$ cat src/rtl/dma_burst_engine_if.sv
// Bus-side port bundle of the DMA burst engine: arbiter request/grant,
// burst handshake, write/read beat strobes and bus error.
interface dma_burst_engine_if;
  logic [31:0] address_dataIN;
  logic        end_transactionIN;
  logic        data_validIN;
  logic        busyIN;
  logic        errorIN;
  logic        granted;

  logic [31:0] address_dataOUT;
  logic [3:0]  byte_enableOUT;
  logic [7:0]  burst_sizeOUT;
  logic        read_n_writeOUT;
  logic        begin_transactionOUT;
  logic        end_transactionOUT;
  logic        data_validOUT;
  logic        busyOUT;
  logic        request;

  modport master (
    input  address_dataIN, end_transactionIN, data_validIN, busyIN, errorIN, granted,
    output address_dataOUT, byte_enableOUT, burst_sizeOUT, read_n_writeOUT,
           begin_transactionOUT, end_transactionOUT, data_validOUT, busyOUT, request
  );

  modport slave (
    output address_dataIN, end_transactionIN, data_validIN, busyIN, errorIN, granted,
    input  address_dataOUT, byte_enableOUT, burst_sizeOUT, read_n_writeOUT,
           begin_transactionOUT, end_transactionOUT, data_validOUT, busyOUT, request
  );
endinterface

$ cat src/rtl/dma_burst_engine.sv
// Bus-master DMA: moves a block of 32-bit words between the local buffer and
// the shared bus, split into bursts of at most MAX_BURST beats, with
// re-arbitration before every burst.
//
//  state | meaning
//  IDLE  | waiting for start_write / start_read
//  REQ   | requesting the bus, waiting for grant
//  HS    | one-cycle burst handshake (address, size, direction)
//  PREF  | write only: first buffer word is being fetched
//  WDATA | write beats, one per cycle unless the slave stalls
//  RDATA | read beats from the slave into the buffer
//  WEND  | write burst end strobe
//  GAP   | one idle cycle between bursts with request dropped
module dma_burst_engine #(
  parameter int BUF_AW    = 9,
  parameter int MAX_BURST = 16
) (
  input  logic              clock,
  input  logic              reset,
  input  logic              start_write,
  input  logic              start_read,
  input  logic [31:0]       cmd_bus_address,
  input  logic [BUF_AW-1:0] cmd_buffer_start,
  input  logic [BUF_AW-1:0] cmd_word_count,
  input  logic [3:0]        cmd_byte_enable,
  output logic              dma_busy,
  output logic              dma_done,
  output logic              dma_error,
  output logic [BUF_AW-1:0] bufferAddress,
  output logic [31:0]       dataIn,
  output logic              writeEnable,
  input  logic [31:0]       dataOut,
  dma_burst_engine_if.master bus
);

  // Wide enough for remaining+1 (up to 2**BUF_AW) and for MAX_BURST (up to 256).
  localparam int LW = (BUF_AW + 1 > 9) ? BUF_AW + 1 : 9;

  typedef enum logic [2:0] {IDLE, REQ, HS, PREF, WDATA, RDATA, WEND, GAP} state_t;

  state_t            state_q, state_d;
  logic [31:0]       addr_q, addr_d;
  logic [BUF_AW-1:0] ptr_q, ptr_d;
  logic [BUF_AW-1:0] rem_q, rem_d;
  logic              rnw_q, rnw_d;
  logic [3:0]        be_q, be_d;
  logic [LW-1:0]     beat_q, beat_d;
  logic [31:0]       data_q, data_d;
  logic              error_q, error_d;
  logic              busy_q, done_q, request_q, begin_q, dvalid_q, wend_q;

  logic [LW-1:0]     rem_plus1, blen, r_count;
  logic              last_burst, w_accept, r_beat, abort, burst_end;

  assign rem_plus1  = {{(LW-BUF_AW){1'b0}}, rem_q} + LW'(1);
  assign blen       = (rem_plus1 > LW'(MAX_BURST)) ? LW'(MAX_BURST) : rem_plus1;
  assign last_burst = (rem_plus1 == blen);
  assign abort      = (state_q != IDLE) && bus.errorIN;
  assign w_accept   = (state_q == WDATA) && !bus.busyIN && !bus.errorIN;
  assign r_beat     = (state_q == RDATA) && bus.data_validIN && !bus.errorIN;
  assign r_count    = beat_q + {{(LW-1){1'b0}}, r_beat};
  assign burst_end  = !abort && ((state_q == WEND) ||
                      ((state_q == RDATA) && bus.end_transactionIN && (r_count == blen)));

  // Next-state and datapath update for the transfer sequencer.
  always_comb begin
    state_d = state_q;
    addr_d  = addr_q;
    ptr_d   = ptr_q;
    rem_d   = rem_q;
    rnw_d   = rnw_q;
    be_d    = be_q;
    beat_d  = beat_q;
    data_d  = data_q;
    error_d = error_q;
    case (state_q)
      IDLE: begin
        if (start_write || start_read) begin
          state_d = REQ;
          addr_d  = cmd_bus_address;
          ptr_d   = cmd_buffer_start;
          rem_d   = cmd_word_count;
          rnw_d   = !start_write;
          be_d    = cmd_byte_enable;
          beat_d  = '0;
          error_d = 1'b0;
        end
      end
      REQ: begin
        beat_d = '0;
        if (bus.granted) state_d = HS;
      end
      HS:   state_d = rnw_q ? RDATA : PREF;
      PREF: begin
        data_d  = dataOut;
        state_d = WDATA;
      end
      WDATA: begin
        if (w_accept) begin
          data_d = dataOut;
          ptr_d  = ptr_q + BUF_AW'(1);
          beat_d = beat_q + LW'(1);
          if (beat_q == blen - LW'(1)) state_d = WEND;
        end
      end
      RDATA: begin
        if (r_beat) begin
          ptr_d  = ptr_q + BUF_AW'(1);
          beat_d = beat_q + LW'(1);
        end
        if (bus.end_transactionIN && (r_count != blen)) begin
          state_d = IDLE;
          error_d = 1'b1;
        end
      end
      WEND:    state_d = state_q;
      GAP:     state_d = REQ;
      default: state_d = IDLE;
    endcase
    if (burst_end) begin
      addr_d  = addr_q + (32'(blen) << 2);
      rem_d   = rem_q - BUF_AW'(blen);
      state_d = last_burst ? IDLE : GAP;
    end
    if (abort) begin
      state_d = IDLE;
      error_d = 1'b1;
    end
  end

  // State, datapath registers and state-decoded outputs.
  always_ff @(posedge clock or negedge reset) begin
    if (!reset) begin
      state_q   <= IDLE;
      addr_q    <= '0;
      ptr_q     <= '0;
      rem_q     <= '0;
      rnw_q     <= 1'b0;
      be_q      <= '0;
      beat_q    <= '0;
      data_q    <= '0;
      error_q   <= 1'b0;
      busy_q    <= 1'b0;
      done_q    <= 1'b0;
      request_q <= 1'b0;
      begin_q   <= 1'b0;
      dvalid_q  <= 1'b0;
      wend_q    <= 1'b0;
    end else begin
      state_q   <= state_d;
      addr_q    <= addr_d;
      ptr_q     <= ptr_d;
      rem_q     <= rem_d;
      rnw_q     <= rnw_d;
      be_q      <= be_d;
      beat_q    <= beat_d;
      data_q    <= data_d;
      error_q   <= error_d;
      busy_q    <= (state_d != IDLE);
      done_q    <= (state_q != IDLE) && (state_d == IDLE);
      request_q <= (state_d != IDLE) && (state_d != GAP);
      begin_q   <= (state_d == HS);
      dvalid_q  <= (state_d == WDATA);
      wend_q    <= (state_d == WEND);
    end
  end

  // Buffer address: HS addresses the first word so it lands in data_q at the
  // end of PREF; from PREF on the address runs one word ahead, two on accept.
  always_comb begin
    bufferAddress = ptr_q;
    if (state_q == PREF)       bufferAddress = ptr_q + BUF_AW'(1);
    else if (state_q == WDATA) bufferAddress = ptr_q + (w_accept ? BUF_AW'(2) : BUF_AW'(1));
  end

  assign writeEnable = r_beat;
  assign dataIn      = r_beat ? bus.address_dataIN : 32'h0;

  assign dma_busy  = busy_q;
  assign dma_done  = done_q;
  assign dma_error = error_q;

  assign bus.address_dataOUT      = (state_q == HS)    ? addr_q :
                                    (state_q == WDATA) ? data_q : 32'h0;
  assign bus.byte_enableOUT       = (state_q == HS) ? be_q : 4'h0;
  assign bus.burst_sizeOUT        = (state_q == HS) ? 8'(blen - LW'(1)) : 8'h0;
  assign bus.read_n_writeOUT      = (state_q == HS) && rnw_q;
  assign bus.begin_transactionOUT = begin_q;
  assign bus.data_validOUT        = dvalid_q;
  assign bus.end_transactionOUT   = wend_q ||
                                    (bus.errorIN && ((state_q == WDATA) || (state_q == RDATA)));
  assign bus.busyOUT              = 1'b0;
  assign bus.request              = request_q;

endmodule

$ cat src/flat_wrapper.sv
// flat-port wrapper written by rule: the top's interface ports become plain ports
module dma_burst_engine_flat 
#(
  parameter int BUF_AW    = 9,
  parameter int MAX_BURST = 16
)
  (clock, reset, start_write, start_read, cmd_bus_address, cmd_buffer_start, cmd_word_count, cmd_byte_enable, dma_busy, dma_done, dma_error, bufferAddress, dataIn, writeEnable, dataOut, bus_address_dataIN, bus_end_transactionIN, bus_data_validIN, bus_busyIN, bus_errorIN, bus_granted, bus_address_dataOUT, bus_byte_enableOUT, bus_burst_sizeOUT, bus_read_n_writeOUT, bus_begin_transactionOUT, bus_end_transactionOUT, bus_data_validOUT, bus_busyOUT, bus_request);
  dma_burst_engine_if bus_i ();
  input  logic clock;
  input  logic reset;
  input  logic start_write;
  input  logic start_read;
  input  logic [31:0] cmd_bus_address;
  input  logic [BUF_AW-1:0] cmd_buffer_start;
  input  logic [BUF_AW-1:0] cmd_word_count;
  input  logic [3:0] cmd_byte_enable;
  output logic dma_busy;
  output logic dma_done;
  output logic dma_error;
  output logic [BUF_AW-1:0] bufferAddress;
  output logic [31:0] dataIn;
  output logic writeEnable;
  input  logic [31:0] dataOut;
  input wire logic [$bits(bus_i.address_dataIN)-1:0] bus_address_dataIN;
  input wire logic [$bits(bus_i.end_transactionIN)-1:0] bus_end_transactionIN;
  input wire logic [$bits(bus_i.data_validIN)-1:0] bus_data_validIN;
  input wire logic [$bits(bus_i.busyIN)-1:0] bus_busyIN;
  input wire logic [$bits(bus_i.errorIN)-1:0] bus_errorIN;
  input wire logic [$bits(bus_i.granted)-1:0] bus_granted;
  output wire logic [$bits(bus_i.address_dataOUT)-1:0] bus_address_dataOUT;
  output wire logic [$bits(bus_i.byte_enableOUT)-1:0] bus_byte_enableOUT;
  output wire logic [$bits(bus_i.burst_sizeOUT)-1:0] bus_burst_sizeOUT;
  output wire logic [$bits(bus_i.read_n_writeOUT)-1:0] bus_read_n_writeOUT;
  output wire logic [$bits(bus_i.begin_transactionOUT)-1:0] bus_begin_transactionOUT;
  output wire logic [$bits(bus_i.end_transactionOUT)-1:0] bus_end_transactionOUT;
  output wire logic [$bits(bus_i.data_validOUT)-1:0] bus_data_validOUT;
  output wire logic [$bits(bus_i.busyOUT)-1:0] bus_busyOUT;
  output wire logic [$bits(bus_i.request)-1:0] bus_request;
  assign bus_i.address_dataIN = bus_address_dataIN;
  assign bus_i.end_transactionIN = bus_end_transactionIN;
  assign bus_i.data_validIN = bus_data_validIN;
  assign bus_i.busyIN = bus_busyIN;
  assign bus_i.errorIN = bus_errorIN;
  assign bus_i.granted = bus_granted;
  assign bus_address_dataOUT = bus_i.address_dataOUT;
  assign bus_byte_enableOUT = bus_i.byte_enableOUT;
  assign bus_burst_sizeOUT = bus_i.burst_sizeOUT;
  assign bus_read_n_writeOUT = bus_i.read_n_writeOUT;
  assign bus_begin_transactionOUT = bus_i.begin_transactionOUT;
  assign bus_end_transactionOUT = bus_i.end_transactionOUT;
  assign bus_data_validOUT = bus_i.data_validOUT;
  assign bus_busyOUT = bus_i.busyOUT;
  assign bus_request = bus_i.request;
  dma_burst_engine #(.BUF_AW(BUF_AW), .MAX_BURST(MAX_BURST)) u_core (.clock(clock), .reset(reset), .start_write(start_write), .start_read(start_read), .cmd_bus_address(cmd_bus_address), .cmd_buffer_start(cmd_buffer_start), .cmd_word_count(cmd_word_count), .cmd_byte_enable(cmd_byte_enable), .dma_busy(dma_busy), .dma_done(dma_done), .dma_error(dma_error), .bufferAddress(bufferAddress), .dataIn(dataIn), .writeEnable(writeEnable), .dataOut(dataOut), .bus(bus_i));
endmodule
$ cat config.mk
export PLATFORM = asap7
export DESIGN_NAME = dma_burst_engine_flat
export DESIGN_NICKNAME = d
export VERILOG_FILES = /design/src/rtl/dma_burst_engine_if.sv /design/src/rtl/dma_burst_engine.sv /design/src/flat_wrapper.sv
export SDC_FILE = /design/constraint.sdc
export NUM_CORES = 1
export LEC_CHECK = 0
export BUFFER_PORTS_ARGS = -buffer_cell BUFx2_ASAP7_75t_R
export CORE_ASPECT_RATIO = 0.75
export CORE_MARGIN = 1
export CORE_UTILIZATION = 45
export CORNER = TC
export DETAILED_ROUTE_END_ITERATION = 8
export PLACE_DENSITY = 0.71
export REMOVE_ABC_BUFFERS = 1
export SYNTH_ARGS = -nofsm -noshare
export SYNTH_HDL_FRONTEND = slang
export SYNTH_SLANG_ARGS = --single-unit
$ cat constraint.sdc
# times in ps, capacitances in fF
create_clock -name clock -period 886 [get_ports clock]
set_input_delay 132.9 -clock clock [delete_from_list [all_inputs] [get_ports clock]]
set_output_delay 132.9 -clock clock [all_outputs]
set_load 10 [all_outputs]
$ cat asap7_excerpts/config.mk
# Some lines of asap7/config.mk
# A value set with ?= is a default, which the design's own settings replace.
export DONT_USE_CELLS          = *x1p*_ASAP7* *xp*_ASAP7*
export DONT_USE_CELLS          += SDF* ICG*
export PLACE_DENSITY ?= 0.60
export MIN_ROUTING_LAYER       ?= M2
export MIN_CLK_ROUTING_LAYER   ?= M4
export MAX_ROUTING_LAYER       ?= M7
$ cat asap7_excerpts/tech.lef
# Some lines of asap7/lef/asap7_tech_1x_201209.lef
LAYER M2
  TYPE ROUTING ;
  DIRECTION HORIZONTAL ;
  WIDTH 0.018 ;
  PITCH 0.045 0.036 ;
END M2
LAYER M3
  TYPE ROUTING ;
  DIRECTION VERTICAL ;
  PITCH 0.036 ;
  WIDTH 0.018 ;
END M3
LAYER M4
  TYPE ROUTING ;
  DIRECTION HORIZONTAL ;
  PITCH 0.048 ;
  WIDTH 0.024 ;
END M4
LAYER M5
  TYPE ROUTING ;
  DIRECTION VERTICAL ;
  PITCH 0.048 ;
  WIDTH 0.024 ;
END M5
LAYER M6
  TYPE ROUTING ;
  DIRECTION HORIZONTAL ;
  PITCH 0.064 ;
  WIDTH 0.032 ;
END M6
LAYER M7
  TYPE ROUTING ;
  DIRECTION VERTICAL ;
  PITCH 0.064 ;
  WIDTH 0.032 ;
  TYPE ROUTING ;
  DIRECTION VERTICAL ;
END M7
# Some lines of asap7/lef/asap7sc7p5t_28_R_1x_220121a.lef
SITE asap7sc7p5t
  CLASS CORE ;
  SIZE 0.054 BY 0.270 ;
END asap7sc7p5t
$ cat asap7_excerpts/setRC.tcl
# Some lines of asap7/setRC.tcl
# kohm/um and fF/um, for estimates until the routed wires are extracted.
set_layer_rc -layer M2 -resistance 4.62311E-02 -capacitance 1.84542E-01
set_layer_rc -layer M3 -resistance 3.63251E-02 -capacitance 1.53955E-01
set_layer_rc -layer M4 -resistance 2.03083E-02 -capacitance 1.89434E-01
set_layer_rc -layer M5 -resistance 1.93005E-02 -capacitance 1.71593E-01
set_layer_rc -layer M6 -resistance 1.18619E-02 -capacitance 1.76146E-01
set_layer_rc -layer M7 -resistance 1.25311E-02 -capacitance 1.47030E-01
set_wire_rc -signal -resistance 3.23151E-02 -capacitance 1.73323E-01
set_wire_rc -clock -resistance 5.13971E-02 -capacitance 1.44549E-01
$ cat asap7_excerpts/cells.lib
/* An excerpt, not the whole library; the values are those that the flow read. Cells: for some kinds
   of gate, the type with the most instances after synthesis of the first run. It also covers part
   of the worst setup path after layout of the first run. Some of that path's arcs have their delay
   table, with only the index points near the path's slews and loads. Where several tables fit an
   arc's edges, the slowest sets its delay; tables that set no delay on this path are left out.
   Units and nominal conditions, the same in each file, are given once. Other cells, attributes and
   tables are omitted. */
/* asap7/lib/NLDM/asap7sc7p5t_AO_RVT_TT_nldm_211120.lib.gz */
library (asap7sc7p5t_AO_RVT_TT_nldm_211120) {
  delay_model : table_lookup;
  capacitive_load_unit (1,ff);
  leakage_power_unit : "1pW";
  time_unit : "1ps";
  voltage_unit : "1V";
  input_threshold_pct_fall : 50;
  input_threshold_pct_rise : 50;
  nom_temperature : 25;
  nom_voltage : 0.7;
  output_threshold_pct_fall : 50;
  output_threshold_pct_rise : 50;
  slew_lower_threshold_pct_fall : 10;
  slew_lower_threshold_pct_rise : 10;
  slew_upper_threshold_pct_fall : 90;
  slew_upper_threshold_pct_rise : 90;
  operating_conditions (PVT_0P7V_25C) {
    process : 1;
    temperature : 25;
    voltage : 0.7;
  }
  lu_table_template (delay_template_7x7_x1) {
    variable_1 : input_net_transition;
    variable_2 : total_output_net_capacitance;
  }
  cell (AO21x1_ASAP7_75t_R) {
    area : 0.08748;
    leakage_power () {
      value : 121.333;
    }
    pin (Y) {
      direction : output;
      function : "(A1 * A2) + (B)";
      timing () {
        related_pin : "B";
        timing_sense : positive_unate;
        timing_type : combinational;
        when : "(!A1 * A2)";
        cell_fall (delay_template_7x7_x1) {
          index_1 ("80, 160, 320");
          index_2 ("0.72, 1.44");
          values ( \
            "35.149, 38.4277", \
            "44.1108, 47.6239", \
            "57.3373, 61.3034" \
          );
        }
      }
    }
    pin (A1) {
      direction : input;
      capacitance : 0.556025;
    }
    pin (A2) {
      direction : input;
      capacitance : 0.57002;
    }
    pin (B) {
      direction : input;
      capacitance : 0.570737;
    }
  }
}
/* asap7/lib/NLDM/asap7sc7p5t_INVBUF_RVT_TT_nldm_220122.lib.gz */
library (asap7sc7p5t_INVBUF_RVT_TT_nldm_211120) {
  lu_table_template (delay_template_7x7_x1) {
    variable_1 : input_net_transition;
    variable_2 : total_output_net_capacitance;
  }
  cell (BUFx2_ASAP7_75t_R) {
    area : 0.0729;
    leakage_power () {
      value : 136.426;
    }
    pin (Y) {
      direction : output;
      function : "A";
    }
    pin (A) {
      direction : input;
      capacitance : 0.534279;
    }
  }
  cell (BUFx3_ASAP7_75t_R) {
    area : 0.08748;
    pin (Y) {
      direction : output;
      function : "A";
      timing () {
        related_pin : "A";
        timing_sense : positive_unate;
        timing_type : combinational;
        cell_rise (delay_template_7x7_x1) {
          index_1 ("40, 80, 160");
          index_2 ("5.76, 11.52, 23.04, 46.08");
          values ( \
            "32.3295, 40.228, 55.5787, 85.9752", \
            "39.5581, 47.4627, 62.842, 93.3083", \
            "49.3642, 57.2867, 72.6131, 103.187" \
          );
        }
      }
    }
    pin (A) {
      direction : input;
      capacitance : 0.62959;
    }
  }
  cell (INVx1_ASAP7_75t_R) {
    area : 0.04374;
    leakage_power () {
      value : 51.1588;
    }
    pin (Y) {
      direction : output;
      function : "!A";
      timing () {
        related_pin : "A";
        timing_sense : negative_unate;
        timing_type : combinational;
        cell_fall (delay_template_7x7_x1) {
          index_1 ("80, 160");
          index_2 ("2.88, 5.76, 11.52");
          values ( \
            "33.1966, 47.1425, 68.0362", \
            "44.3655, 63.7283, 92.1292" \
          );
        }
      }
    }
    pin (A) {
      direction : input;
      capacitance : 0.619928;
    }
  }
}
/* asap7/lib/NLDM/asap7sc7p5t_OA_RVT_TT_nldm_211120.lib.gz */
library (asap7sc7p5t_OA_RVT_TT_nldm_211120) {
  lu_table_template (delay_template_7x7_x1) {
    variable_1 : input_net_transition;
    variable_2 : total_output_net_capacitance;
  }
  cell (OA21x2_ASAP7_75t_R) {
    area : 0.10206;
    pin (Y) {
      direction : output;
      function : "(A1 * B) + (A2 * B)";
      timing () {
        related_pin : "A1";
        timing_sense : positive_unate;
        timing_type : combinational;
        cell_rise (delay_template_7x7_x1) {
          index_1 ("10, 20, 40, 80");
          index_2 ("23.04, 46.08");
          values ( \
            "67.3865, 113.053", \
            "70.6087, 116.278", \
            "76.3307, 122.024", \
            "84.3366, 130.022" \
          );
        }
      }
    }
    pin (A1) {
      direction : input;
      capacitance : 0.554684;
    }
    pin (A2) {
      direction : input;
      capacitance : 0.584891;
    }
    pin (B) {
      direction : input;
      capacitance : 0.572654;
    }
  }
}
/* asap7/lib/NLDM/asap7sc7p5t_SEQ_RVT_TT_nldm_220123.lib */
library (asap7sc7p5t_SEQ_RVT_TT_nldm_220123) {
  lu_table_template (delay_template_7x7) {
    variable_1 : input_net_transition;
    variable_2 : total_output_net_capacitance;
  }
  cell (DFFASRHQNx1_ASAP7_75t_R) {
    area : 0.37908;
    leakage_power () {
      value : 288.555;
    }
    pin (QN) {
      direction : output;
      function : "IQN";
      timing () {
        related_pin : "CLK";
        timing_sense : non_unate;
        timing_type : rising_edge;
        cell_rise (delay_template_7x7) {
          index_1 ("10, 20, 40, 80");
          index_2 ("5.76, 11.52");
          values ( \
            "80.8384, 105.117", \
            "84.197, 108.496", \
            "89.7751, 114.05", \
            "97.6775, 121.97" \
          );
        }
      }
    }
    pin (CLK) {
      direction : input;
      capacitance : 0.462899;
    }
    pin (D) {
      direction : input;
      capacitance : 0.561679;
    }
    pin (RESETN) {
      direction : input;
      capacitance : 0.73979;
    }
    pin (SETN) {
      direction : input;
      capacitance : 1.07945;
    }
    ff (IQN,IQNN) {
      clear : "!SETN";
      clocked_on : "CLK";
      next_state : "!D";
      preset : "!RESETN";
    }
  }
}
/* asap7/lib/NLDM/asap7sc7p5t_SIMPLE_RVT_TT_nldm_211120.lib.gz */
library (asap7sc7p5t_SIMPLE_RVT_TT_nldm_211120) {
  lu_table_template (delay_template_7x7_x1) {
    variable_1 : input_net_transition;
    variable_2 : total_output_net_capacitance;
  }
  cell (NOR2x1_ASAP7_75t_R) {
    area : 0.08748;
    leakage_power () {
      value : 82.0628;
    }
    pin (Y) {
      direction : output;
      function : "(!A * !B)";
      timing () {
        related_pin : "A";
        timing_sense : negative_unate;
        timing_type : combinational;
        cell_fall (delay_template_7x7_x1) {
          index_1 ("40, 80, 160, 320");
          index_2 ("11.52, 23.04, 46.08");
          values ( \
            "56.781, 93.8669, 168.34", \
            "71.2877, 108.57, 182.611", \
            "96.1583, 137.733, 211.773", \
            "130.264, 186.34, 269.013" \
          );
        }
      }
    }
    pin (A) {
      direction : input;
      capacitance : 1.00136;
    }
    pin (B) {
      direction : input;
      capacitance : 1.01718;
    }
  }
  cell (OR5x1_ASAP7_75t_R) {
    area : 0.11664;
    pin (Y) {
      direction : output;
      function : "(A) + (B) + (C) + (D) + (E)";
      timing () {
        related_pin : "E";
        timing_sense : positive_unate;
        timing_type : combinational;
        cell_fall (delay_template_7x7_x1) {
          index_1 ("40, 80");
          index_2 ("2.88, 5.76");
          values ( \
            "63.4548, 75.3126", \
            "68.4875, 80.4544" \
          );
        }
      }
    }
    pin (A) {
      direction : input;
      capacitance : 0.516661;
    }
    pin (B) {
      direction : input;
      capacitance : 0.469667;
    }
    pin (C) {
      direction : input;
      capacitance : 0.468006;
    }
    pin (D) {
      direction : input;
      capacitance : 0.468636;
    }
    pin (E) {
      direction : input;
      capacitance : 0.505944;
    }
  }
}
Yosys cells after proc, flatten, opt, wreduce, memory -nomap -nowiden
Index checks and enable logic that the tools add are counted.
Widths: inputs -> output; s select.
{ "word_totals": {"regBits": 107, "out_inout_bits": 95, "word_cells": 120} }
{ "classes": {"n_addsub": 8, "n_lt_le_gt_ge": 1, "n_eq_ne": 20, "mux": 39, "reduce_logical": 37} }
{ "ops": {"columns": ["op", "n"], "rows": [
  ["$mux 32", 7],
  ["$mux 9", 8],
  ["$pmux 32 s2", 1],
  ["$mux 10", 4],
  ["$pmux 10 s4", 1],
  ["$add 32x12->32", 1],
  ["$eq 10x10->1", 3],
  ["$mux 3", 9],
  ["$pmux 9 s3", 1],
  ["$pmux 3 s8", 1],
  ["$eq 3x3->1 const B", 6],
  ["$logic_and 1x1->1", 13],
  ["$reduce_bool 3->1", 4],
  ["$add 10x1->10", 1],
  ["$add 10x1->10 const B", 1],
  ["$add 9x1->10 const B", 1],
  ["$gt 10x5->1 const B", 1],
  ["$ne 10x10->1", 1],
  ["$sub 10x1->10 const B", 1],
  ["$add 9x1->9 const B", 1],
  ["$add 9x9->9", 1],
  ["$eq 3x2->1 const B", 3],
  ["$sub 9x9->9", 1],
  ["$mux 8", 1],
  ["16 further kinds", 33]
]} }

Depth between registers and ports, before layout
Gate-level depths: netlist of the first run.
{ "depth": {"word_depth": 12, "depth_mapped": 15} }

Least setup slack after synthesis of the first run
Ideal clock, no wire load.
{ "synth_path": {"path_kind": "input-to-reg", "start": "input bus_data_validIN", "end": "register u_core.rem_q[0]", "arrival_ps": 491.3, "t_required_ps": 857.6, "path_slack_ps": 366.3, "path_stages": 15, "n_path_buf": 4, "path_cell_list": "INVx1 > OR5x1 > BUFx2 > INVx1 > BUFx2 > AND2x2 > OR3x1 > AND3x1 > AND5x1 > OA21x2 > BUFx12f > OR2x6 > BUFx12f > NAND2x1 > AOI22x1"} }
{ "synth_via": {"elab_chain_len": 9, "word_cells_on_any_way": 11, "cone_classes": "1 x add/sub; 1 x eq/ne; 1 x mux; 8 x reduce/logical"} }
{ "synth_lines": {"columns": ["item", "line", "source"], "rows": [
  ["start: declaration", "flat_wrapper.sv:26", "input wire logic [$bits(bus_i.data_validIN)-1:0] bus_data_validIN;"],
  ["$logic_and 1x1->1 * (2 in a row)", "dma_burst_engine.sv:60", "assign r_beat = (state_q == RDATA) && bus.data_validIN && !bus.errorIN;"],
  ["$add 10x1->10 *", "dma_burst_engine.sv:61", "assign r_count = beat_q + {{(LW-1){1'b0}}, r_beat};"],
  ["$eq 10x10->1 *", "dma_burst_engine.sv:63", "((state_q == RDATA) && bus.end_transactionIN && (r_count == blen)));"],
  ["$logic_and 1x1->1 *", "dma_burst_engine.sv:63", null],
  ["$logic_or 1x1->1 *", "dma_burst_engine.sv:62", "assign burst_end = !abort && ((state_q == WEND) ||"],
  ["$logic_and 1x1->1 *", "dma_burst_engine.sv:62", null],
  ["$reduce_bool 2->1 (no line)", null, null],
  ["$reduce_and 2->1 (no line)", null, null],
  ["end signal: assignment", "dma_burst_engine.sv:153", "rem_q <= rem_d;"],
  ["end: declaration", "dma_burst_engine.sv:44", "logic [BUF_AW-1:0] rem_q, rem_d;"]
]} }
Mark *: on every way between the ends. The rest lies on a longest branch, timed or not.
A chain may end at the register's enable or synchronous reset.

Worst setup path in the final report of the first run
{ "layout_path": {"start": "register u_core.state_q[1]", "end": "register u_core.rem_q[6]"} }
{ "layout_via": {"elab_chain_len": 10, "word_cells_on_any_way": 18, "cone_classes": "1 x add/sub; 3 x eq/ne; 1 x mux; 13 x reduce/logical"} }
{ "layout_lines": {"columns": ["item", "line", "source"], "rows": [
  ["start: declaration", "dma_burst_engine.sv:41", "state_t state_q, state_d;"],
  ["start signal: assignment", "dma_burst_engine.sv:150", "state_q <= state_d;"],
  ["$eq 3x3->1", "dma_burst_engine.sv:60, dma_burst_engine.sv:63", null],
  ["$logic_and 1x1->1 (2 in a row)", "dma_burst_engine.sv:60", null],
  ["$add 10x1->10", "dma_burst_engine.sv:61", null],
  ["$eq 10x10->1", "dma_burst_engine.sv:63", null],
  ["$logic_and 1x1->1", "dma_burst_engine.sv:63", null],
  ["$logic_or 1x1->1", "dma_burst_engine.sv:62", null],
  ["$logic_and 1x1->1", "dma_burst_engine.sv:62", null],
  ["$reduce_bool 2->1 (no line)", null, null],
  ["$reduce_and 2->1 (no line)", null, null]
]} }
Parallel ways exist; a longest one is shown, timed or not.

Use of the excerpt's cells after synthesis of the first run
{ "synth_cells_by_type": {"columns": ["cell", "n", "area_um2"], "rows": [
  ["AO21x1", 108, 9.448],
  ["DFFASRHQNx1", 107, 40.562],
  ["INVx1", 75, 3.280],
  ["NOR2x1", 63, 5.511],
  ["BUFx2", 53, 3.864],
  ["OA21x2", 27, 2.756],
  ["BUFx3", 7, 0.612],
  ["OR5x1", 3, 0.350],
  ["types not in the excerpt (34)", 330, 37.879],
  ["total", 773, 104.262]
]} }

Worst setup path after layout of the first run, arc by arc
Loads are pin plus wire capacitance. Wire resistance can move a delay away from a plain table lookup.
{ "layout_launch": {"path_kind": "reg-to-reg", "launch_clk_at_ps": 67.3} }
{ "layout_arcs": {"columns": ["cell", "arc", "edge_in_out", "wire_delay_in_ps", "input_slew_ps", "fanout", "output_load_fF", "arc_delay_ps", "out_arrival_ps"], "rows": [
  ["DFFASRHQNx1", "CLK->QN", "rise->rise", 0.0, 30.2, 12, 8.00, 95.8, 163.1],
  ["INVx1", "A->Y", "rise->fall", 1.1, 85.3, 9, 5.96, 48.8, 213.0],
  ["OR5x1", "E->Y", "fall->fall", 0.6, 58.6, 7, 5.76, 77.1, 290.7],
  ["INVx1", "A->Y", "fall->rise", 1.2, 53.3, 5, 3.89, 36.2, 328.1],
  ["BUFx3", "A->Y", "rise->rise", 0.2, 46.3, 34, 22.18, 50.6, 378.9],
  ["AO21x1", "A1->Y", "rise->rise", 0.5, 76.8, 2, 1.22, 29.7, 409.0],
  ["AND5x1", "D->Y", "rise->rise", 0.1, 16.3, 2, 1.70, 45.8, 454.9],
  ["OA21x2", "A1->Y", "rise->rise", 0.0, 24.5, 42, 30.86, 83.7, 538.6],
  ["NOR2x1", "A->Y", "rise->fall", 5.5, 151.0, 17, 14.13, 101.5, 645.6],
  ["AO21x1", "B->Y", "fall->fall", 3.0, 129.8, 1, 0.58, 40.1, 688.7],
  ["AO222x2", "C2->Y", "fall->fall", 0.0, 11.8, 1, 0.67, 40.0, 728.7]
]} }
{ "layout_path_end": {"arrival_ps": 728.7, "t_required_ps": 947.1, "path_slack_ps": 218.4} }

==> results.toml, run 1 <==
[worst_hold_path]
holdCritStartpoint = "u_core.beat_q[7]"
hold_depth = 1
hp-class = "reg -> reg"
hold_path_end = "u_core.beat_q[7]"

[route]
drt_iter0_drc = 221
drc = 0
dr.pass1.iters = 4
wl_um = 2484
avgViaCountPerCell = 7.300
num_vias = 8417
ant_nets = 0
wl_per_cell_um = 2.154

[synth]
ys.flop_type = "DFFASRHQNx1"
synth-seq-area-share_pct = 38.90
synthTopCellsByArea = "DFFASRHQNx1, AO21x1, NOR2x1"
ys_ff_latch = 107
synth_area_leader_cell = "DFFASRHQNx1"
avgSynthCellArea_um2 = 0.1349
yosysWarnings = 1
synthesis.instances = 773
synth_cell_types = 42
synth_xor_area_share_pct = 2.615
yosysTopAreaCellShare_pct = 38.90
synth_area_um2 = 104.3
synth-compound-area-share_pct = 27.88
synth_comb_area_leader = "compound AO/OA/AOI/OAI gates"
synth-adder-area-share_pct = 0.5733
synth_simple_gate_area_share_pct = 21.61
async_reset_ff_share_pct = 100.0

[sta]
fmax_ghz = 1.498
tightestPinTransition_ps = 223.0
finalSetupViolCount = 0
final_hold_viol_count = 0
slew_viol_final = 0
skew_ps = 5.216
rsz0062_at_grt = "false"
slew_headroom_pct = 30.33
min_period_over_period_pct = 75.35
finalSetupTns_ps = 0
period_minus_slack_ps = 667.6

[die]
die_w_um = 19.58
die_h_um = 15.18
dieArea_um2 = 297.2
rows = 48
io_pins = 222
core-area_um2 = 227.4
initial_core_util_pct = 45.84

[clocking]
clk_latency_ps = 68
cts_tree = "built"
clk_pin_slew_ps = 30
cts_resized = 0
numCtsBuffers = 9
htree_levels = 3
clockBufferDepth = 2
clock_sinks = 107
cts_setup_buffers = 0
cts_root_buf = "BUFx4"
cts_hold_repair.buffers = 0

[worst_setup_path]
slowest_delay_ps = 101
r2r-end = "u_core.rem_q[6]"
r2r_cells = 10
worstPathCellList = "INVx1 > OR5x1 > INVx1 > BUFx3 > AO21x1 > AND5x1 > OA21x2 > NOR2x1 > AO21x1 > AO222x2"
critPathArrivalTime_ps = 729
cp_max_fo = 42
crit_cells = 10
critPathKind = "reg -> reg"
timing.critical_path.buf_inv = 3
cp-end-kind = "register"
slowest_stage = "NOR2x1"
crit_family = "simple AND/OR/NAND/NOR gates"
worstPathRequired_ps = 947
regToRegStartpoint = "u_core.state_q[1]"
crit_path_start_kind = "register"
ff2ff_setup_slack_ps = 218

[global_route]
grt_pass1_wl_um = 3852
grt_max_degree = 68
gr-total-overflow = 0
first_global_vias = 7640
gr-usage-all-layers_pct = 10.02

[cells_and_area]
diodes = 0
utilization_pct = 54.90
final_area_um2 = 124.9
area_growth_pct = 19.76
final_cells = 1153
final_layout_size_suffix_gt1_share_pct = 33.49
nets = 1181

[job]
drv_cap = 0

[placement]
place_area_um2 = 122.9
gp_congestion = 0.6039
place_inst = 1138
hpwl_um = 1853
io_buffer_count = 216

[power_and_ir_drop]
vdd_drop_max_uv = 1614
p_leak_nw = 89.67
cellPowerDensity_nw_per_um2 = 7124

[status]
status = "completed"
## per-layer routing
metal / track usage, % / up-vias / routed length, µm
M7: 0 / - / 0
M5: 3.341 / 0 / 123
M1: - / 3156 / -
M6: 0 / 0 / 0
M3: 17.11 / 569 / 1057
M4: 4.414 / 111 / 343
M2: 24.77 / 4581 / 959
## cells in the mapped netlist, types with 2 or more instances
cell,count
AND3x1,22
XNOR2x2,13
BUFx2,53
AO222x2,2
AOI21x1,6
OA21x2,27
AND4x1,15
OA211x2,2
OAI22x1,35
OR3x1,33
NOR3x1,4
AOI211x1,5
INVx1,75
OR5x1,3
DFFASRHQNx1,107
OAI21x1,28
AOI22x1,7
XOR2x2,4
OR2x2,11
AND5x1,4
MAJx2,3
AND3x4,2
NAND2x1,24
OR4x1,9
NOR2x1,63
AO21x1,108
BUFx3,7
AO221x1,7
BUFx12f,3
AND2x2,47
AO22x1,8
AO32x1,26
## cells by family after synthesis
kind of cell	count (synthesis)
buf+inv	139
fa+ha+maj	4
other cells	2
compound gates	262
simple gates	242
xor+xnor	17
flops	107
## how the worst max path moves through the flow
stage	start	end	slack [ps]
finish	u_core.state_q[1]	u_core.rem_q[6]	218
detailed placement	bus_errorIN	u_core.rem_q[6]	216
CTS	u_core.state_q[1]	u_core.rem_q[6]	221
global placement	bus_errorIN	u_core.rem_q[6]	222
global route	u_core.state_q[1]	u_core.rem_q[6]	188
floorplan	bus_data_validIN	u_core.rem_q[6]	156
## cells in the final DEF (no fill, tap or decap), types with 22 or more instances in the layout
master	instances
NOR2x1	63
OAI21x1	28
BUFx2	216
AO32x1	26
OR3x1	33
INVx1	75
NAND2x1	24
TIEHIx1	107
OA21x2	27
AND3x1	22
OAI22x1	35
AND2x2	47
DFFASRHQNx1	107
AO21x1	108
## area by class of cell
cell class                 count  area, µm²
multi-input combinational    525      54.92
sequential                   107      40.56
tap                           96      2.799
tie                          112      4.899
fill                        1316      102.6
clock inverter                 2     0.3937
clock buffer                  13      1.575
timing repair buffer         223      16.43
inverter                      75      3.281
## power breakdown
part | switching (mW) | internal, mW | leakage, nW
Sequential | 0.0910 | 0.230 | 18.1
Combinational | 0.287 | 0.201 | 69.3
Clock | 0.0470 | 0.0341 | 2.21
## sequential cells by signal (all words and copies together) (netlist names), 3 cells and up
name / cells
u_core.be_q: 4
u_core.data_q: 32
u_core.rem_q: 9
u_core.beat_q: 10
u_core.addr_q: 32
u_core.ptr_q: 9
u_core.state_q: 3
## per-stage QoR
stage          hold slack (ps)  worst slack, ps  power [mW]
6_report                 69.95            218.4      0.8896
5_1_grt                  67.72            188.4      0.9221
4_1_cts                  69.50            221.2      0.8917
3_5_place_dp             70.74            215.8      0.8119
3_3_place_gp             70.36            222.2      0.8077
2_1_floorplan            64.55            156.4      0.7232
Note: power is estimated with default switching activity, not from simulation.
==> inputs of run 2 (changes only) <==
ABC_AREA = 1   (was default)
PLACE_DENSITY = 0.7   (was 0.71)
clock period = 670 ps   (was 886 ps; I/O delays follow)
==> run 2 against run 1 <==
Net effect:
- worst setup slack worse by 180 ps
- non-clock buffer count up 6
- flip-flop and latch count unchanged
- sequential share of layout area down 2.4 points
- final cell count up 11%
- sequential power up 24%
- global-route usage up 0.19 points
- largest power group unchanged
==> results.toml, run 2 <==
[worst_setup_path]
crit_family = "simple AND/OR/NAND/NOR gates"
slowest_delay_ps = 69
worstPathCellList = "BUFx6f > INVx5 > NAND2x2 > INVx1 > NAND2x1 > OR3x1 > AOI21x1 > NAND2x1 > NOR2x1 > NAND2x1 > NOR2x1 > AND3x1 > AO21x1 > OA21x2 > XNOR2x2 > BUFx2"
worstPathRequired_ps = 570
critPathArrivalTime_ps = 529
regToRegStartpoint = "u_core.state_q[0]"
cpMostUsedCell = "NAND2x1"
r2r-end = "u_core.dma_done"
slowest_stage = "DFFASRHQNx1"
timing.critical_path.buf_inv = 4
ff2ff_setup_slack_ps = 96
critPathKind = "reg -> out"
r2r_cells = 17
cp_max_fo = 6
crit_path_start_kind = "register"
cp-end-kind = "output pin"

[placement]
io_buffer_count = 216
hpwl_um = 2039
place_inst = 1263
gp_congestion = 0.5857
place_area_um2 = 132.8
pre_cts_slack_ps = 91.16

[die]
initial_core_util_pct = 45.79
rows = 50
dieArea_um2 = 317.9
die_h_um = 15.69
die_w_um = 20.26
core-area_um2 = 245.7
io_pins = 222

[sta]
final_hold_viol_count = 0
setup_ws_ps = 40.31
skew_ps = 6.587
slew_viol_final = 0
finalSetupViolCount = 0
tightestPinTransition_ps = 225.7
period_minus_slack_ps = 629.7
slew_headroom_pct = 29.48
fmax_ghz = 1.588
min_period_over_period_pct = 93.98
hold_slack_ps = 43.51
rsz0062_at_grt = "false"

[cells_and_area]
diodes = 0
utilization_pct = 54.85
final_cell_mix = "BUFx2, INVx1, DFFASRHQNx1, TIEHIx1, NOR2x1"
mostFrequentLayoutCell = "BUFx2"
nets = 1304
reg_top3 = "u_core.addr_q: 32 flops, u_core.data_q: 32 flops, u_core.beat_q: 10 flops"
area_growth_pct = 19.78
final_layout_size_suffix_gt1_share_pct = 29.97
final_area_um2 = 134.7
final_cells = 1281

[power_and_ir_drop]
internal_power_uw = 659.5
power_frac_comb_pct = 63.4
switching_share_pct = 51.35
p_clk_share_pct = 7.4
p_leak_nw = 95.82
p_seq_share_pct = 29.3
vdd_drop_max_uv = 2707
cellPowerDensity_nw_per_um2 = 10060
p_switching_uw = 696.3

[synth]
synthTopCellsByArea = "DFFASRHQNx1, NOR2x1, AO21x1"
synth-adder-area-share_pct = 0.1814
synth_comb_area_leader = "simple AND/OR/NAND/NOR gates"
synth_commonest_cells = "INVx1, DFFASRHQNx1, NOR2x1"
synth_area_um2 = 112.5
synth_cell_types = 41
async_reset_ff_share_pct = 100.0
synth_area_leader_cell = "DFFASRHQNx1"
yosysWarnings = 1
synth_simple_gate_area_share_pct = 26.49
ys_ff_latch = 107
post-synth-top-count-cell = "INVx1"
synthesis.instances = 881
synth-compound-area-share_pct = 24.03
yosysTopAreaCellShare_pct = 36.05
avgSynthCellArea_um2 = 0.1277
ys.flop_type = "DFFASRHQNx1"
synth-seq-area-share_pct = 36.05
synth_xor_area_share_pct = 3.849

[clocking]
cts_setup_buffers = 0
numCtsBuffers = 9
htree_levels = 3
clock_sinks = 107
clockBufferDepth = 2
cts_resized = 0
cts_hold_repair.buffers = 0
clk_pin_slew_ps = 34
clk_latency_ps = 70
cts_tree = "built"
cts_root_buf = "BUFx4"

[route]
ant_nets = 0
dr_wl_m4_um = 347
drc = 0
drt_iter0_drc = 235
dr.pass1.iters = 4
wl_um = 2680
wl_per_cell_um = 2.092
num_vias = 9018
dr_wl_m3_um = 1101
wl_m2_um = 1085
dr.max_layer_used = "M5"
avgViaCountPerCell = 7.040

[job]
drv_cap = 0

[worst_hold_path]
hold_path_end = "u_core.data_q[20]"
hold_depth = 2
hp-class = "in -> reg"
holdCritStartpoint = "dataOut[20]"

[global_route]
grt_max_degree = 108
gr-total-overflow = 0
first_global_vias = 8231
grt_pass1_wl_um = 4177
gr-usage-all-layers_pct = 10.21

[status]
status = "completed"
-- run 2: changes by cell type in the layout (fill, tap and decap cells not counted), moves of 32 or more --
cell	previous run	this run
NAND2x1	24	59
OAI22x1	35	3
AO21x1	108	73
AND3x1	22	59
INVx1	75	131
NOR2x1	63	106
-- run 2: through the flow --
step | power (mW) | TNS, ps
2_1_floorplan | 1.113 | -2164
3_3_place_gp | 1.252 | 0
3_5_place_dp | 1.259 | 0
4_1_cts | 1.356 | 0
5_1_grt | 1.413 | 0
6_report | 1.356 | 0
-- run 2: cell families (layout without fill, tap and decap cells) --
logic type,Yosys count,after routing
XOR/XNOR,27,27
AO/OA/AOI/OAI,241,241
other,2,112
AND/OR/NAND/NOR,311,311
buffers and inverters,192,382
flip-flops,107,107
adder cells (fa/ha/maj),1,1
-- run 2: layout make-up --
type                    instances  area (µm²)
clock buffers                   9      0.9185
tie cells                     112       4.899
multi-input cells             580       61.37
fillers                      1424       110.9
inverters                     137       6.182
clock inverters                 7      0.8311
flip-flops and latches        107       40.56
repair buffers                229       17.07
well taps                     100       2.916
-- run 2: worst reg2reg max path, delay by kind of cell, from the launching register on --
| family | cells | stage delay (ps) |
|---|---|---|
| AOI/OAI and AO/OA | 3 | 71 |
| DFF | 1 | 121 |
| buffers and inverters | 3 | 126 |
| and+or+nand+nor | 11 | 241 |
-- run 2: worst max-delay path by stage --
stage	startpoint	endpoint	slack [ps]	depth (start not counted)
4_1_cts	u_core.state_q[2]	bufferAddress[8]	20	15
3_3_place_gp	u_core.state_q[0]	u_core.dma_done	101	17
2_1_floorplan	u_core.state_q[0]	u_core.addr_q[13]	-90	15
6_report	u_core.state_q[2]	bufferAddress[8]	40	16
3_5_place_dp	u_core.state_q[0]	u_core.dma_done	91	17
5_1_grt	u_core.state_q[0]	bufferAddress[8]	20	12
-- run 2: power groups by stage --
stage               Combinational, mW  Sequential (mW)  Clock, mW
global route                    0.903            0.403      0.107
floorplan                       0.717            0.396          0
detailed placement              0.855            0.404          0
global placement                0.849            0.404          0
CTS                             0.856            0.399      0.101
finish                          0.859            0.397     0.0998
-- run 2: routing by layer --
layer / vias up / global-route usage, %
M7: - / 0
M6: 0 / 0
M3: 663 / 16.81
M5: 0 / 3.416
M4: 149 / 3.810
M1: 3400 / -
M2: 4806 / 26.65
==> inputs of run 3 (changes only) <==
ABC_AREA = default   (was 1)
PLACE_DENSITY = 0.71   (was 0.7)
SLEW_MARGIN = 10   (was default)
==> run 3 against run 2 <==
Net effect:
- largest power group unchanged
- sequential power rose by 5.3%
- hold slack worse by 4.7 ps
- final cell count is 9.4% lower
- non-clock buffer count up 1
==> results.toml, run 3 (synthesis results as in run 1) <==
[sta]
skew_ps = 5.769
slew_viol_final = 0
setup_ws_ps = 67.19
finalSetupViolCount = 0
hold_slack_ps = 38.83
slew_headroom_pct = 30.95
final_hold_viol_count = 0
tightestPinTransition_ps = 221.0
min_period_over_period_pct = 89.97
period_minus_slack_ps = 602.8
rsz0062_at_grt = "false"
fmax_ghz = 1.659

[route]
num_vias = 8502
ant_nets = 0
avgViaCountPerCell = 7.323
wl_um = 2490
dr.pass1.iters = 3
drc = 0
wl_per_cell_um = 2.145
drt_iter0_drc = 223

[worst_hold_path]
hold_depth = 2
hold_path_end = "u_core.rnw_q"
holdCritStartpoint = "start_write"
hp-class = "in -> reg"

[global_route]
first_global_vias = 7766
grt_pass1_wl_um = 3870
gr-usage-all-layers_pct = 10.09
grt_max_degree = 69
gr-total-overflow = 0

[placement]
pre_cts_slack_ps = 79.35
place_area_um2 = 123.6
hpwl_um = 1870
io_buffer_count = 216
gp_congestion = 0.5967

[worst_setup_path]
r2r_cells = 10
cp_max_fo = 24
regToRegStartpoint = "u_core.beat_q[0]"
r2r-end = "u_core.rem_q[6]"
critPathKind = "reg -> reg"
crit_path_start_kind = "register"
critPathArrivalTime_ps = 667
worstPathRequired_ps = 735
cp-end-kind = "register"
ff2ff_setup_slack_ps = 67

[cells_and_area]
multi_input_comb_area_um2 = 54.92
utilization_pct = 55.15
nets = 1188
final_cell_mix = "BUFx2, AO21x1, DFFASRHQNx1, TIEHIx1, INVx1"
final_area_um2 = 125.4
diodes = 0
area_growth_pct = 20.32
reg_top3 = "u_core.addr_q: 32 flops, u_core.data_q: 32 flops, u_core.beat_q: 10 flops"
final_layout_size_suffix_gt1_share_pct = 33.99
mostFrequentLayoutCell = "BUFx2"
nFillCells = 1280
seq_area_um2 = 40.56

[die]
rows = 48
io_pins = 222
initial_core_util_pct = 45.84
die_w_um = 19.58
core-area_um2 = 227.4
dieArea_um2 = 297.2
die_h_um = 15.18

[status]
status = "completed"

[power_and_ir_drop]
internal_power_uw = 610.1
vdd_drop_max_uv = 1998
p_clk_share_pct = 8.8
cellPowerDensity_nw_per_um2 = 9383
p_leak_nw = 90.75
switching_share_pct = 48.16
p_switching_uw = 566.9
p_seq_share_pct = 35.5
power_frac_comb_pct = 55.7
p_total_mw = 1.177

[clocking]
clockBufferDepth = 2
clk_pin_slew_ps = 32
cts_resized = 0
cts_setup_buffers = 0
cts_tree = "built"
clk_latency_ps = 69
cts_hold_repair.buffers = 0
clock_sinks = 107
numCtsBuffers = 9
cts_root_buf = "BUFx4"
htree_levels = 3

[job]
drv_cap = 0
[run 3: changes by cell type in the layout (fill, tap and decap cells not counted), moves of 13 or more]
cell     before  now
AND3x1       59   22
NAND2x1      59   24
NOR2x1      106   63
XOR2x2       24    4
AOI21x1      28    6
OAI21x1      41   28
AND2x2       33   47
OAI22x1       3   35
INVx1       131   75
AOI22x1      22    7
OR3x1        11   33
AO21x1       73  108
AND4x1        1   15
[run 3: area by class of cell]
type | instances | area share, %
clock buffers | 12 | 1.011
clock inverters | 4 | 0.4881
inverters | 75 | 2.615
multi-input cells | 525 | 43.78
flip-flops and latches | 107 | 32.33
well taps | 96 | 2.232
tie cells | 112 | 3.905
repair buffers | 230 | 13.63
[run 3: metrics by stage]
step | instances | TNS [ps]
after floorplan | 819 | -1165
after global placement | 1145 | 0
after detailed placement | 1145 | 0
after CTS | 1161 | 0
after global routing | 1161 | 0
final | 1161 | 0
[run 3: worst max-delay path by stage]
stage	start	slack, ps	cells after the start	to
after detailed placement	u_core.beat_q[0]	79	10	u_core.rem_q[6]
after global routing	u_core.beat_q[0]	50	10	u_core.rem_q[6]
after floorplan	u_core.state_q[1]	-59	11	u_core.rem_q[6]
final	u_core.beat_q[0]	67	10	u_core.rem_q[6]
after global placement	u_core.beat_q[0]	83	10	u_core.rem_q[6]
after CTS	u_core.beat_q[0]	74	10	u_core.rem_q[6]
[run 3: worst max-delay path, stage by stage, from the launching register on]
cell and delay, ps:
DFFASRHQNx1 95, OR5x1 81, OR4x2 62, AO32x1 38
NOR2x1 13, AND3x1 28, AND5x1 45, OA21x2 62
NOR2x1 84, AO21x1 39, AO222x2 40
[run 3: per-layer routing]
metal | part of all wire [%] | wire length [µm] | global-route usage (%)
M4 | 13 | 315 | 3.825
M5 | 4.9 | 121 | 3.550
M2 | 39 | 979 | 24.33
M7 | 0 | 0 | 0
M6 | 0 | 0 | 0
M3 | 43 | 1073 | 18.08
[run 3: power groups by stage]
stage	Combinational (mW)	Sequential [mW]	Clock, mW
detailed placement	0.655	0.423	0
global route	0.685	0.425	0.111
global placement	0.652	0.422	0
floorplan	0.544	0.412	0
CTS	0.657	0.417	0.105
finish	0.656	0.418	0.104
